File: config.mk
export PLATFORM = ihp-sg13g2
export DESIGN_NAME = div_clk_monitor_flat
export DESIGN_NICKNAME = d
export VERILOG_FILES = /design/src/rtl/div_clk_monitor_if.sv /design/src/rtl/div_clk_monitor.sv /design/src/flat_wrapper.sv
export SDC_FILE = /design/constraint.sdc
export NUM_CORES = 1
export LEC_CHECK = 0
export BUFFER_PORTS_ARGS = -buffer_cell sg13g2_buf_2
export CAP_MARGIN = 20
export CORE_MARGIN = 35
export CORE_UTILIZATION = 25
export CTS_BUF_LIST = sg13g2_buf_2
export DETAILED_ROUTE_END_ITERATION = 8
export SYNTH_ARGS = -nofsm -noshare
export SYNTH_HDL_FRONTEND = slang
export SYNTH_SLANG_ARGS = --single-unit
File: constraint.sdc
create_clock -name clk -period 3.25 [get_ports clk]
set_clock_uncertainty 0.1 [all_clocks]
set_input_delay 0.1625 -clock clk [delete_from_list [all_inputs] [get_ports clk]]
set_output_delay 0.1625 -clock clk [all_outputs]
set_load 0.01 [all_outputs]
File: src/rtl/div_clk_monitor_if.sv
// Status bundle between the divided-clock monitor and its status/debug consumer.
interface div_clk_monitor_if #(
   parameter int unsigned LEN_W = 4,
   parameter int unsigned CNT_W = 16
);
   logic             div_clk;
   logic             err_clr;
   logic             rise_pulse;
   logic             fall_pulse;
   logic             locked;
   logic             err;
   logic [LEN_W-1:0] half_len;
   logic [CNT_W-1:0] edge_cnt;

   modport master (
      output div_clk, err_clr,
      input  rise_pulse, fall_pulse, locked, err, half_len, edge_cnt
   );

   modport slave (
      input  div_clk, err_clr,
      output rise_pulse, fall_pulse, locked, err, half_len, edge_cnt
   );
endinterface

File: src/rtl/div_clk_monitor.sv
// Measures div_clk half-periods on clk, tracks lock and flags sticky errors.
// Optional macro DIVMON_TOL_EN: accept half-periods within +/-1 cycle of HALF.
module div_clk_monitor #(
   parameter int unsigned HALF     = 2,
   parameter int unsigned LOCK_CNT = 4,
   parameter int unsigned TO_MAX   = 8,
   parameter int unsigned LEN_W    = 4,
   parameter int unsigned CNT_W    = 16
) (
   input  logic              clk,
   input  logic              rst_n,
   div_clk_monitor_if.slave  mon
);

   localparam int unsigned GC_W = $clog2(LOCK_CNT + 1);
   localparam logic [LEN_W-1:0] RUN_MAX = '1;

   localparam logic [1:0] ST_IDLE   = 2'd0;
   localparam logic [1:0] ST_ACQ    = 2'd1;
   localparam logic [1:0] ST_LOCKED = 2'd2;

   logic [1:0]       r_state;
   logic [1:0]       w_state_nxt;
   logic             r_s_q;
   logic [LEN_W-1:0] r_run;
   logic [GC_W-1:0]  r_good_cnt;
   logic [GC_W-1:0]  w_good_nxt;
   logic             r_rise;
   logic             r_fall;
   logic             r_locked;
   logic             r_err;
   logic [LEN_W-1:0] r_half_len;
   logic [CNT_W-1:0] r_edge_cnt;

   logic w_edge;
   logic w_good;
   logic w_timeout;
   logic w_err_set;

   assign w_edge    = (mon.div_clk != r_s_q);
   assign w_timeout = !w_edge && (r_run == LEN_W'(TO_MAX - 1));

`ifdef DIVMON_TOL_EN
   assign w_good = (r_run >= LEN_W'(HALF - 1)) && (r_run <= LEN_W'(HALF + 1));
`else
   assign w_good = (r_run == LEN_W'(HALF));
`endif

   // State register
   always_ff @(posedge clk or negedge rst_n) begin
      if (!rst_n) begin
         r_state    <= ST_IDLE;
         r_good_cnt <= '0;
      end else begin
         r_state    <= w_state_nxt;
         r_good_cnt <= w_good_nxt;
      end
   end

   // Lock FSM: next state, good-run count and error request
   always_comb begin
      w_state_nxt = r_state;
      w_good_nxt  = r_good_cnt;
      w_err_set   = 1'b0;
      case (r_state)
         ST_IDLE: begin
            if (w_edge) begin
               w_state_nxt = ST_ACQ;
               w_good_nxt  = '0;
            end
         end
         ST_ACQ: begin
            if (w_timeout) begin
               w_state_nxt = ST_IDLE;
            end else if (w_edge) begin
               if (w_good) begin
                  w_good_nxt = r_good_cnt + GC_W'(1);
                  if (r_good_cnt == GC_W'(LOCK_CNT - 1)) w_state_nxt = ST_LOCKED;
               end else begin
                  w_good_nxt = '0;
               end
            end
         end
         ST_LOCKED: begin
            if (w_timeout) begin
               w_err_set   = 1'b1;
               w_state_nxt = ST_IDLE;
            end else if (w_edge && !w_good) begin
               w_err_set   = 1'b1;
               w_state_nxt = ST_ACQ;
               w_good_nxt  = '0;
            end
         end
         default: begin
            w_state_nxt = ST_IDLE;
            w_good_nxt  = '0;
         end
      endcase
   end

   // Sampling, run-length measurement and registered outputs
   always_ff @(posedge clk or negedge rst_n) begin
      if (!rst_n) begin
         r_s_q      <= 1'b0;
         r_run      <= '0;
         r_rise     <= 1'b0;
         r_fall     <= 1'b0;
         r_locked   <= 1'b0;
         r_err      <= 1'b0;
         r_half_len <= '0;
         r_edge_cnt <= '0;
      end else begin
         r_s_q    <= mon.div_clk;
         r_rise   <= w_edge && mon.div_clk;
         r_fall   <= w_edge && !mon.div_clk;
         r_locked <= (w_state_nxt == ST_LOCKED);
         if (w_edge) begin
            r_run      <= LEN_W'(1);
            r_edge_cnt <= r_edge_cnt + CNT_W'(1);
            if (r_state != ST_IDLE) r_half_len <= r_run;
         end else if (r_run != RUN_MAX) begin
            r_run <= r_run + LEN_W'(1);
         end
         // A new error outranks a simultaneous clear
         if (w_err_set)        r_err <= 1'b1;
         else if (mon.err_clr) r_err <= 1'b0;
      end
   end

   assign mon.rise_pulse = r_rise;
   assign mon.fall_pulse = r_fall;
   assign mon.locked     = r_locked;
   assign mon.err        = r_err;
   assign mon.half_len   = r_half_len;
   assign mon.edge_cnt   = r_edge_cnt;

endmodule

File: src/flat_wrapper.sv
// flat-port wrapper written by rule: the top's interface ports become plain ports
module div_clk_monitor_flat 
#(
   parameter int unsigned HALF     = 2,
   parameter int unsigned LOCK_CNT = 4,
   parameter int unsigned TO_MAX   = 8,
   parameter int unsigned LEN_W    = 4,
   parameter int unsigned CNT_W    = 16
)
  (clk, rst_n, mon_div_clk, mon_err_clr, mon_rise_pulse, mon_fall_pulse, mon_locked, mon_err, mon_half_len, mon_edge_cnt);
  div_clk_monitor_if #(.LEN_W(LEN_W), .CNT_W(CNT_W)) mon_i ();
  input  logic clk;
  input  logic rst_n;
  input wire logic [$bits(mon_i.div_clk)-1:0] mon_div_clk;
  input wire logic [$bits(mon_i.err_clr)-1:0] mon_err_clr;
  output wire logic [$bits(mon_i.rise_pulse)-1:0] mon_rise_pulse;
  output wire logic [$bits(mon_i.fall_pulse)-1:0] mon_fall_pulse;
  output wire logic [$bits(mon_i.locked)-1:0] mon_locked;
  output wire logic [$bits(mon_i.err)-1:0] mon_err;
  output wire logic [$bits(mon_i.half_len)-1:0] mon_half_len;
  output wire logic [$bits(mon_i.edge_cnt)-1:0] mon_edge_cnt;
  assign mon_i.div_clk = mon_div_clk;
  assign mon_i.err_clr = mon_err_clr;
  assign mon_rise_pulse = mon_i.rise_pulse;
  assign mon_fall_pulse = mon_i.fall_pulse;
  assign mon_locked = mon_i.locked;
  assign mon_err = mon_i.err;
  assign mon_half_len = mon_i.half_len;
  assign mon_edge_cnt = mon_i.edge_cnt;
  div_clk_monitor #(.HALF(HALF), .LOCK_CNT(LOCK_CNT), .TO_MAX(TO_MAX), .LEN_W(LEN_W), .CNT_W(CNT_W)) u_core (.clk(clk), .rst_n(rst_n), .mon(mon_i));
endmodule
### Word-level counts from Yosys, hierarchy flattened

Index checks and enable logic that the tools add are counted.

| operators by class | value |
|---|---|
| $mul | 0 |
| $add $sub $neg | 3 |
| order comparisons | 0 |
| bitwise operators | 0 |
| reduce and logical (&&, ||, !) cells | 13 |
| divide/modulo/power cells | 0 |
| shift-type cells | 0 |
| mux-type cells | 22 |
| equality and inequality tests | 13 |

Operators by type and width:

| kind | number |
|---|---|
| $mux W3 | 6 |
| $add A16 B1 Y16 const B | 1 |
| $mux W2 | 7 |
| $pmux W3 S3 | 1 |
| $mux W4 | 2 |
| $ne A2 B1 Y1 const B | 3 |
| $pmux W2 S3 | 1 |
| $reduce_bool A2 Y1 | 3 |
| $mux W1 | 5 |
| $reduce_and A5 Y1 | 1 |
| $add A4 B1 Y4 const B | 1 |
| $eq A2 B2 Y1 const B | 2 |
| $eq A4 B2 Y1 const B | 1 |
| $eq A4 B3 Y1 const B | 1 |
| $logic_and A1 B1 Y1 | 4 |
| $ne A2 B2 Y1 const B | 2 |
| $ne A4 B4 Y1 const B | 1 |
| $add A3 B1 Y3 const B | 1 |
| $eq A3 B2 Y1 const B | 1 |
| $logic_not A1 Y1 | 3 |
| $eq A2 B1 Y1 const B | 1 |
| $logic_not A2 Y1 | 1 |
| $reduce_and A2 Y1 | 1 |
| $ne A1 B1 Y1 | 1 |

| storage, ports and cells | value |
|---|---|
| word-level logic and storage cells | 61 |
| memory bits (read-only) | 0 |
| output and inout port bits | 24 |
| register bits | 34 |
| latch bits | 0 |
| memories kept | 0 |
| bits in writable memories | 0 |

### Depth between registers and ports, before layout

Gate-level depths: netlist of run 1.

| logic depth | value |
|---|---|
| word-level depth | 7 |
| gate-level depth with buffers | 6 |
| depth with buffers taken out | 5 |

### Worst setup path after synthesis of run 1

Ideal clock, no wire load.

| timing | value |
|---|---|
| kind | register -> register |
| start point | register u_core.r_s_q |
| end point | register u_core.r_edge_cnt[15], in the netlist u_core.mon.edge_cnt[15] |
| cell stages (with the launch flop) | 5 |
| data required time | 3.027 ns |
| setup slack | 2.035 ns |
| period minus slack after synthesis | 1.215 ns |
| arrival time | 0.992 ns |
| path through | dfrbpq_1 > xnor2_1 > nor4_2 > nand4_1 > xnor2_1 |

| between the ends | value |
|---|---|
| longest elaborated chain between the ends | 1 |

Ends and longest elaborated chain:

| item | RTL line | text |
|---|---|---|
| start: declaration | div_clk_monitor.sv:24 | `logic r_s_q;` |
| start signal: assignment | div_clk_monitor.sv:113 | `r_s_q <= mon.div_clk;` |
| $ne A1 B1 Y1 | div_clk_monitor.sv:40 | `assign w_edge = (mon.div_clk != r_s_q);` |
| end signal: assignment | div_clk_monitor.sv:119 | `r_edge_cnt <= r_edge_cnt + CNT_W'(1);` |
| end: declaration | div_clk_monitor.sv:33 | `logic [CNT_W-1:0] r_edge_cnt;` |

No other way between the ends.
A chain may end at the register's enable or synchronous reset.

### Final worst setup path of run 1

| timing | value |
|---|---|
| start point | input port mon_div_clk |
| end point | register u_core.r_locked, in the netlist u_core.mon.locked |

| between the ends | value |
|---|---|
| longest elaborated chain between the ends | 6 |
| elaborated cells between the ends (all ways) | 11 |
| classes of those cells | eq/ne (2); mux (6); reduce/logical (3) |

Ends and longest elaborated chain:

| item | RTL line | text |
|---|---|---|
| start: declaration | flat_wrapper.sv:14 | `input wire logic [$bits(mon_i.div_clk)-1:0] mon_div_clk;` |
| $ne A1 B1 Y1 * | div_clk_monitor.sv:40 |  |
| $logic_and A1 B1 Y1 or $logic_not A1 Y1 (tied branches) | div_clk_monitor.sv:88, div_clk_monitor.sv:41 |  |
| $mux W2 or $logic_and A1 B1 Y1 (tied branches) | div_clk_monitor.sv:88, div_clk_monitor.sv:41 |  |
| $mux W2 (on tied branches) | div_clk_monitor.sv:85, div_clk_monitor.sv:73 |  |
| $pmux W2 S3 * | div_clk_monitor.sv:65 | `case (r_state)` |
| named net u_core.w_state_nxt[1] | div_clk_monitor.sv:23 | `logic [1:0] w_state_nxt;` |
| $eq A2 B2 Y1 * | div_clk_monitor.sv:116 | `r_locked <= (w_state_nxt == ST_LOCKED);` |
| end signal: assignment | div_clk_monitor.sv:116 |  |
| end: declaration | div_clk_monitor.sv:30 | `logic r_locked;` |

Mark *: on every way through the listed nets, which the timed path passes. The rest lies on a longest branch.

==> summary.md, run 1 <==
| Metric | Value |
|---|---|
| Sequential fraction of design power | `between 60% and 70%` |
| Mapped Nets | `between 100 and 150` |
| Metal2 GRT Util | `about 4.9%` |
| GRT busiest layer | `Metal2` |
| Fraction of layout instances using a drive strength above 1 | `a little over a fifth` |
| Total power | `0.991 mW` |
| Final period util | `approximately 44%` |
| CTS clk-pin slew, worst paths | `0.06 ns` |
| Final hold vios | `0` |
| Hpwl dp | `roughly 3700 µm` |
| Clk sinks | `33` |
| Initial DRC count | `50` |
| Number of core rows | `26` |
| Cells after Synth | `129` |
| Logic pwr share | `14.4%` |
| Global-route Metal3 utilization | `~4.0%` |
| RSZ-0062 raised after global routing | `false` |
| Metal4 GRT Util | `0%` |
| Tap cells | `0` |
| Status | `finished clean` |
| RR Startpoint | `u_core.mon.edge_cnt[0]` |
| Maximum VDD drop | `2330 µV` |
| Largest cells by area after synthesis | `dfrbpq_1, xnor2_1, nand2_1` |
| Core area | `10,000 µm²` |
| DR WL/cell | `26.1 µm` |
| Worst-skew pair later-pin latency | `0.25 ns` |
| GPL Wtd Cong | `0.494` |
| Arr. time, crit path | `1.46 ns` |
| Period minus WS final | `1.44 ns` |
| Total CTS buffers | `9` |
| Drt drc | `0` |
| IO Port Bufs | `27` |
| Via count | `1,036` |
| Worst hold path class | `input pin to asynchronous set/reset pin` |
| Nets@finish | `179` |
| Vias per cell | `5.76` |
| Switching power | `~0.22 mW` |
| Switching Share | `21.8%` |
| Initial Util | `26.1%` |
| CTS tree | `done` |
| Clock share of power | `roughly 16%` |
| First-pass GRT wire length | `6790 µm` |
| Static Leakage | `446 nW` |
| Worst slew pin tran | `0.289 ns` |
| Worst setup SP type | `input pin` |
| Crit Path Category | `input pin to flip-flop` |
| Distinct cells, synth | `21` |
| Worst Path Max Fanout | `7` |
| Max-fanout violation count | `0` |
| Most frequent cells in the layout | `buf_2, dfrbpq_1, xnor2_1` |
| R2R setup slack | `~1.9 ns` |
| DR pass1 iterations | `4` |
| Largest net degree at the start of global routing | `9` |
| Diodes inserted | `0` |
| Average cell area after synthesis | `20.2 µm²` |
| Total grt overflow | `0` |
| DIE HEIGHT | `172 µm` |
| Die W | `approximately 170 µm` |
| Setup violations, final | `0` |
| Share of the synthesized area in the top cell type | `between 60 and 70%` |
| Die ar. | `29,600 µm²` |
| Register bit total from synthesis | `33` |
| Setup TNS Final | `0 ns` |
| Synth Cell Area | `around 2600 µm²` |
| Antenna violations before repair | `0` |
| Bufs on Longest Clock Path | `2` |
| Max H-tree Level | `3` |
| Ys Warns | `1` |
| Ports | `28` |
| Routed WL | `4690 µm` |
| Synth-to-Final Area Change | `16.9%` |
| Pint | `0.775 mW` |
| PwrDens | `325 nW/µm²` |
| Total of max-cap violations | `0` |
| GR Util All Layers | `approximately 2.2%` |
| Max Slew Vio Count | `0` |
| Number of global-route vias before repair | `roughly 1,000` |
| Cell accounting for the most synthesized area | `dfrbpq_1` |
| Worst EP required | `between 3 and 4 ns` |
| Crit path launch | `mon_div_clk` |
| Max transition margin | `between 80% and 90%` |
| Register area share after synthesis | `around 62%` |
| Commonest non-fill, non-tap cell in the layout | `buf_2` |
| Root buf cell | `buf_2` |
| DRT antenna net count | `0` |
| Critical path capture point type | `flip-flop` |
| Fmax | `694 MHz` |
[power by group through the flow]
stage	Combinational (mW)	Clock [mW]	Sequential [mW]
2_1_floorplan	0.0670	0	0.700
3_3_place_gp	0.149	0	0.701
3_5_place_dp	0.149	0	0.703
4_1_cts	0.151	0.162	0.694
5_1_grt	0.161	0.180	0.699
6_report	0.142	0.157	0.692
[through the flow]
| stage | util (%) | hold slack [ns] | std cells | worst slack, ns | instance area [µm²] |
|---|---|---|---|---|---|
| after global routing | 30.5 | 0.0259 | 180 | 1.70 | 3050 |
| after global placement | 29.0 | 0.171 | 162 | 1.94 | 2900 |
| after floorplan | - | 0.0947 | 129 | 2.04 | 2610 |
| final | 30.5 | 0.0503 | 180 | 1.81 | 3050 |
| after CTS | 30.5 | 0.0473 | 180 | 1.82 | 3050 |
| after detailed placement | 29.0 | 0.173 | 162 | 1.89 | 2900 |
[final cells by class]
type,instances,area (µm²)
Sequential cell,33,1620
Timing Repair Buffer,36,328
Inverter,4,21.8
Clock buffer,9,81.6
Multi-Input combinational cell,91,963
Clock inverter,7,38.1
Fill cell,673,6950
[Yosys cell counts]
| library cell | count |
|---|---|
| dfrbpq_1 | 33 |
| xnor2_1 | 14 |
| nand2_1 | 13 |
| nand3_1 | 8 |
| a21oi_1 | 7 |
| nor2_1 | 7 |
| o21ai_1 | 7 |
| nand4_1 | 5 |
| nor3_1 | 5 |
| inv_1 | 4 |
| mux2_1 | 4 |
| nand2b_1 | 4 |
| nor2b_1 | 4 |
| xor2_1 | 4 |
| a22oi_1 | 3 |
| nor4_1 | 2 |
| and3_1 | 1 |
| buf_1 | 1 |
| nand3b_1 | 1 |
| nor2_2 | 1 |
| nor4_2 | 1 |
[state kept, by name (all words and copies together), names as in the netlist]
name / count
u_core.mon.fall_pulse: 1
u_core.mon.edge_cnt: 16
u_core.r_state: 1
u_core.r_s_q: 1
u_core.r_good_cnt: 3
u_core.mon.half_len: 4
u_core.mon.err: 1
u_core.mon.rise_pulse: 1
u_core.mon.locked: 1
u_core.r_run: 4
[worst max-delay path, cell delays in order]
cell           delay [ns]
dlygate4sd3_1        0.34
buf_2                0.10
xor2_1               0.19
buf_1                0.20
nand2b_1             0.11
nor3_1               0.15
nand3b_1             0.11
a21oi_1              0.09
[per-layer routing]
layer | wire (µm) | vias up
Metal1 | - | 567
Metal2 | 2290 | 454
Metal3 | 2320 | 15
Metal4 | 77 | 0
Metal5 | 0 | -
[worst paths after layout]
kind / cells after the start / end
max: 8 / u_core.mon.locked
min: 1 / u_core.r_s_q
max reg2reg: 4 / u_core.mon.edge_cnt[15]
min reg2reg: 1 / u_core.mon.edge_cnt[15]
max in group asynchronous: 3 / u_core.mon.edge_cnt[5]
min in group clk: 1 / u_core.mon.edge_cnt[15]
[logic make-up after synthesis]
| group | synth area share, % |
|---|---|
| flip-flops | 62.0 |
| AND/OR/NAND/NOR | 18.0 |
| AO/OA/AOI/OAI | 6.12 |
| XOR/XNOR | 10.0 |
| buffers and inverters | 1.11 |
| multiplexers | 2.78 |
[what timing repair did]
item,in CTS,in global routing
hold buffers,2,0
gates resized for setup,0,0
setup buffers,0,0
endpoints found under the hold margin,4,0
(Power assumes the default switching activity.)
==> run 2: changes to the inputs <==
clock period = 1.2 ns   (was 3.25 ns; I/O delays follow)
==> run 2 against run 1 <==
Flip-flop and latch count stayed put. Non-clock buffer count is 18 higher. Critical path depth is 2 lower. Hold slack better by 0.026 ns. Routed wire length is 6.2% higher. Global-route usage is 0.21 points higher. Die area stayed put. Power grew to 2.8 times the previous value. Utilization is 1.5 points higher. First-iteration DRC count is 60% lower. Setup slack worse by 1.8 ns. Via count is 6.0% higher. Critical endpoint is now u_core.mon.edge_cnt[9]. Largest cell class unchanged.
==> summary.md, run 2 (synthesized netlist as in run 1, its figures left out) <==
| Metric | Value |
|---|---|
| CTS clk-pin slew, worst paths | `0.06 ns (about the same)` |
| Worst Path Max Fanout | `3 (-4)` |
| Layout Cell Area excl Fill | `3200 µm² (+4.8%)` |
| Synth-to-Final Area Change | `22.5%` |
| Total power | `2.76 mW (+180%)` |
| DRT Metal2 WL | `2610 µm (+14%)` |
| Period minus WS final | `around 1.2 ns` |
| Arr. time, crit path | `1.21 ns (-0.25 ns)` |
| Core area | `10,000 µm² (unchanged)` |
| Hpwl dp | `3920 µm (+6.7%)` |
| Initial Util | `26.1% (unchanged)` |
| Largest net degree at the start of global routing | `9 (unchanged)` |
| DRT antenna net count | `0 (unchanged)` |
| Metal4 wire length | `14 µm (-82%)` |
| Fraction of layout instances using a drive strength above 1 | `22.2% (+1.1 points)` |
| Worst setup SP type | `flip-flop` |
| Bufs on Longest Clock Path | `2 (unchanged)` |
| Die W | `172 µm (unchanged)` |
| Static Leakage | `437 nW (-1.9%)` |
| Max H-tree Level | `3 (unchanged)` |
| RR Startpoint | `u_core.mon.edge_cnt[2]` |
| DIE HEIGHT | `172 µm (unchanged)` |
| Diodes inserted | `0 (unchanged)` |
| Status | `finished clean` |
| Vias per cell | `5.55 (-3.7%)` |
| DR WL/cell | `25.2 µm (-3.5%)` |
| Number of global-route vias before repair | `1,124 (+7.7%)` |
| CTS tree | `done` |
| Number of core rows | `26 (unchanged)` |
| Ports | `28 (unchanged)` |
| Critical path capture point type | `flip-flop` |
| Routed WL | `4980 µm (+6.2%)` |
| Metal3 wire length | `2360 µm (+1.5%)` |
| Total CTS buffers | `9 (unchanged)` |
| PwrDens | `864 nW/µm² (+170%)` |
| Tap cells | `0 (unchanged)` |
| Initial DRC count | `20 (-60%)` |
| Antenna violations before repair | `0 (unchanged)` |
| Max transition margin | `90.6% (+2.2 points)` |
| Worst-skew pair later-pin latency | `0.24 ns (about the same)` |
| Commonest non-fill, non-tap cell in the layout | `buf_2` |
| Maximum VDD drop | `3370 µV (+44%)` |
| Most frequent cells in the layout | `buf_2, dfrbpq_1, buf_1` |
| Clk sinks | `33 (unchanged)` |
| Final hold vios | `0 (unchanged)` |
| Worst slew pin tran | `0.234 ns (-0.0543 ns)` |
| Worst hold path class | `input pin to asynchronous set/reset pin` |
| Total of max-cap violations | `0 (unchanged)` |
| DR pass1 iterations | `4 (unchanged)` |
| GR Util All Layers | `2.41% (+0.21 points)` |
| Die ar. | `29,600 µm² (unchanged)` |
| Crit Path Category | `flip-flop to flip-flop` |
| Fmax | `847 MHz` |
| Setup violations, final | `0 (unchanged)` |
| Total grt overflow | `0 (unchanged)` |
| IO Port Bufs | `27 (unchanged)` |
| Worst EP required | `1.23 ns (-2.04 ns)` |
| First-pass GRT wire length | `7490 µm (+10%)` |
| Max-fanout violation count | `0 (unchanged)` |
| Root buf cell | `buf_2` |
| Nets@finish | `197 (+10%)` |
| Crit path launch | `u_core.mon.edge_cnt[2]` |
| Placed Area | `3020 µm² (+4.1%)` |
| Max Slew Vio Count | `0 (unchanged)` |
| Setup TNS Final | `0 ns (unchanged)` |
| GPL Wtd Cong | `0.495 (+0.26%)` |
| Drt drc | `0 (unchanged)` |
| Via count | `1,098 (+6.0%)` |
| Max FFs per register | `16 (unchanged)` |
| Final period util | `98.4%` |
## run 2: cell types whose count changed in the layout (fill, tap and decap cells not counted), sizes merged
cell,previous run,this run
buf,43,61
## run 2: repair_timing
item	4_1_cts	5_1_grt
setup buffers	0	2
hold endpoints to repair	4	0
gates resized for setup	1	4
pin swaps	0	5
endpoints found under the setup margin	1	5
hold buffers	2	0
## run 2: power by group
part	internal (mW)	switching, mW
registers	1.73	0.0716
logic	0.245	0.286
clock network	0.165	0.263
## run 2: worst paths after layout
check                      slack, ns                       to  depth (start not counted)
min in group clk                0.17  u_core.mon.edge_cnt[15]                          1
setup / recovery                0.02   u_core.mon.edge_cnt[9]                          6
max in group asynchronous       0.79  u_core.mon.edge_cnt[14]                          2
hold reg to reg                 0.17  u_core.mon.edge_cnt[15]                          1
hold / removal                  0.08   u_core.mon.edge_cnt[9]                          2
setup reg to reg                0.02   u_core.mon.edge_cnt[9]                          6
## run 2: final cells by class
type / instances / area [µm²]
clock buffers: 9 / 81.6
clock inverters: 7 / 38.1
fillers: 663 / 6810
inverters: 4 / 21.8
multi-input cells: 91 / 971
flip-flops and latches: 33 / 1620
repair buffers: 54 / 466
## run 2: critical path, cell delays in order, from the launching register on
cell	delay, ns
dfrbpq_1	0.19
nand4_1	0.19
buf_1	0.12
nor2_2	0.07
nand3_1	0.14
nor3_1	0.14
xor2_1	0.12
## run 2: metrics by stage
step           util, %  setup WS [ns]  hold slack (ns)  cells
4_1_cts           31.7         0.0325           0.0719    196
3_3_place_gp      30.2         0.0355           0.0909    178
2_1_floorplan        -        0.00806         -0.00777    129
6_report          31.9         0.0188           0.0768    198
5_1_grt           31.9        -0.0278           0.0820    198
3_5_place_dp      30.2        0.00794           0.0920    178
## run 2: metal layers
metal   vias to the layer above  GRT usage (%)  share of wire, %
Metal3                        4           4.18                47
Metal5                        -              0                 0
Metal4                        0              0              0.28
Metal2                      487           5.58                52
Metal1                      607              -                 -
==> run 3: changes to the inputs <==
clock period = 1.4 ns   (was 1.2 ns; I/O delays follow)
==> run 3 against run 2 <==
Non-clock buffer count is 15 lower. Critical path type is now input pin to flip-flop. Clock power is 16% lower. Highest routed layer unchanged. Critical path depth stayed put. First-iteration DRC count grew to 3.0 times the previous value. Die area stayed put. Combinational power is 34% lower. Hold slack better by 0.11 ns. Routed wire length is 4.1% lower. Cell count is 7.6% lower. Sequential share of layout area is 1.8 points higher. Setup slack better by 0.098 ns. Flip-flop and latch count stayed put.
==> summary.md, run 3 (synthesized netlist as in run 1, its figures left out) <==
| Metric | Value |
|---|---|
| Status | `finished clean` |
| GPL Wtd Cong | `0.498 (+0.44%)` |
| Total CTS buffers | `9 (unchanged)` |
| Period minus WS final | `around 1.3 ns` |
| # resized after CTS | `0 (-1)` |
| Commonest non-fill, non-tap cell in the layout | `buf_2` |
| Number of core rows | `26 (unchanged)` |
| HP Start | `u_core.mon.edge_cnt[15]` |
| Worst setup SP type | `input pin` |
| Initial Util | `26.1% (unchanged)` |
| Final design utilization | `30.8% (-1.1 points)` |
| DR WL/cell | `26.1 µm (+3.8%)` |
| RR Startpoint | `u_core.mon.edge_cnt[1]` |
| R2R setup slack | `0.15 ns (+0.13 ns)` |
| Antenna violations before repair | `0 (unchanged)` |
| Total of max-cap violations | `0 (unchanged)` |
| DR pass1 iterations | `4 (unchanged)` |
| R2r endpoint | `u_core.mon.edge_cnt[15]` |
| Number of global-route vias before repair | `1,097 (-2.4%)` |
| Largest net degree at the start of global routing | `9 (unchanged)` |
| Tap cells | `0 (unchanged)` |
| Hold EP | `u_core.mon.edge_cnt[15]` |
| Final period util | `91.6%` |
| DRT antenna net count | `0 (unchanged)` |
| Fmax | `slightly below 800 MHz` |
| Critical path capture point type | `flip-flop` |
| Hpwl dp | `3660 µm (-6.8%)` |
| Worst-skew pair later-pin latency | `0.24 ns (about the same)` |
| GR Util All Layers | `2.27% (-0.13 points)` |
| Placed insts | `164 (-7.9%)` |
| Filler cell count | `683 (+3.0%)` |
| Worst hold path class | `flip-flop to flip-flop` |
| Via count | `1,039 (-5.4%)` |
| Max H-tree Level | `3 (unchanged)` |
| RSZ-0062 raised after global routing | `false` |
| DRT Metal2 WL | `2340 µm (-10%)` |
| IO Port Bufs | `27 (unchanged)` |
| Max FFs per register | `16 (unchanged)` |
| Diodes inserted | `0 (unchanged)` |
| Total grt overflow | `0 (unchanged)` |
| Metal3 wire length | `2370 µm (+0.47%)` |
| Vias per cell | `5.68 (+2.4%)` |
| Post-route insts no fill | `183 (-7.6%)` |
| CTS clk-pin slew, worst paths | `0.05 ns (about the same)` |
| Root buf cell | `buf_2` |
| Bufs on Longest Clock Path | `2 (unchanged)` |
| Metal4 wire length | `64 µm (+360%)` |
| DIE HEIGHT | `172 µm (unchanged)` |
| PwrDens | `748 nW/µm² (-13%)` |
| Final hold vios | `0 (unchanged)` |
| Fraction of layout instances using a drive strength above 1 | `21.3% (-0.91 points)` |
| Synth-to-Final Area Change | `18.2%` |
| Die W | `172 µm (unchanged)` |
| Maximum VDD drop | `4300 µV (+28%)` |
| Max-fanout violation count | `0 (unchanged)` |
| Crit Path Category | `input pin to flip-flop` |
| Worst Path Max Fanout | `8 (+5)` |
| Setup TNS Final | `0 ns (unchanged)` |
| Worst EP required | `1.42 ns (+0.19 ns)` |
| Clk sinks | `33 (unchanged)` |
| Max transition margin | `89.0% (-1.7 points)` |
| First-pass GRT wire length | `7100 µm (-5.2%)` |
| Static Leakage | `442 nW (+1.1%)` |
| Initial DRC count | `59 (+200%)` |
| Die ar. | `29,600 µm² (unchanged)` |
| Drt drc | `0 (unchanged)` |
| Most frequent cells in the layout | `buf_2, dfrbpq_1, xnor2_1` |
| Setup violations, final | `0 (unchanged)` |
| Routed WL | `4780 µm (-4.1%)` |
| CTS tree | `done` |
| Arr. time, crit path | `1.31 ns (+0.10 ns)` |
| Ports | `28 (unchanged)` |
| Core area | `10,000 µm² (unchanged)` |
| Nets@finish | `182 (-7.6%)` |
| Worst Hold Depth | `1` |
| Worst slew pin tran | `0.276 ns (+0.0416 ns)` |
| Max Slew Vio Count | `0 (unchanged)` |
| Worst r2r path cells | `4 (-2)` |
==> run 3: worst max-delay path by stage <==
| stage | slack, ns | endpoint | from | depth (start not counted) |
|---|---|---|---|---|
| 2_1_floorplan | 0.19 | u_core.mon.edge_cnt[15] | u_core.r_s_q | 4 |
| 3_3_place_gp | 0.18 | u_core.mon.edge_cnt[15] | u_core.mon.edge_cnt[1] | 4 |
| 3_5_place_dp | 0.14 | u_core.mon.edge_cnt[15] | u_core.mon.edge_cnt[1] | 4 |
| 4_1_cts | 0.11 | u_core.mon.half_len[1] | mon_div_clk | 6 |
| 5_1_grt | 0.05 | u_core.mon.edge_cnt[9] | u_core.mon.edge_cnt[2] | 5 |
| 6_report | 0.12 | u_core.mon.half_len[1] | mon_div_clk | 6 |
==> run 3: area by class of cell <==
cell class | count | area, µm² | area share (%)
clock buffers | 9 | 81.6 | 2.65
multi-input cells | 91 | 963 | 31.3
clock inverters | 7 | 38.1 | 1.24
inverters | 4 | 21.8 | 0.706
repair buffers | 39 | 361 | 11.7
flip-flops and latches | 33 | 1620 | 52.4
==> run 3: routing by layer <==
| layer | GRT usage [%] | vias to the layer above | part of all wire [%] |
|---|---|---|---|
| Metal5 | 0 | - | 0 |
| Metal4 | 0 | 0 | 1.3 |
| Metal3 | 4.23 | 11 | 50 |
| Metal2 | 4.92 | 453 | 49 |
| Metal1 | - | 575 | - |
==> run 3: metrics by stage <==
step	cell area, µm²	worst slack, ns	total power [mW]	hold WS, ns
final	3080	0.117	2.31	0.184
after global routing	3080	0.0452	2.43	0.196
after CTS	3080	0.107	2.35	0.188
after detailed placement	2910	0.142	1.98	0.0934
after global placement	2910	0.180	1.98	0.0967
after floorplan	2610	0.185	1.78	0.00223
==> run 3: repair_timing <==
item	4_1_cts	5_1_grt
setup buffers	0	0
endpoints found under the hold margin	7	0
hold buffers	3	0
==> run 3: critical path, stage by stage <==
cell and delay, ns:
dlygate4sd3_1 0.36, buf_2 0.10, xnor2_1 0.17, buf_1 0.18, nor2_1 0.22, mux2_1 0.21
==> run 3: report_power, final <==
group          switching [mW]  internal (mW)  total, mW
Sequential              0.113           1.49       1.60
Clock                   0.217          0.141      0.358
Combinational           0.170          0.179      0.350
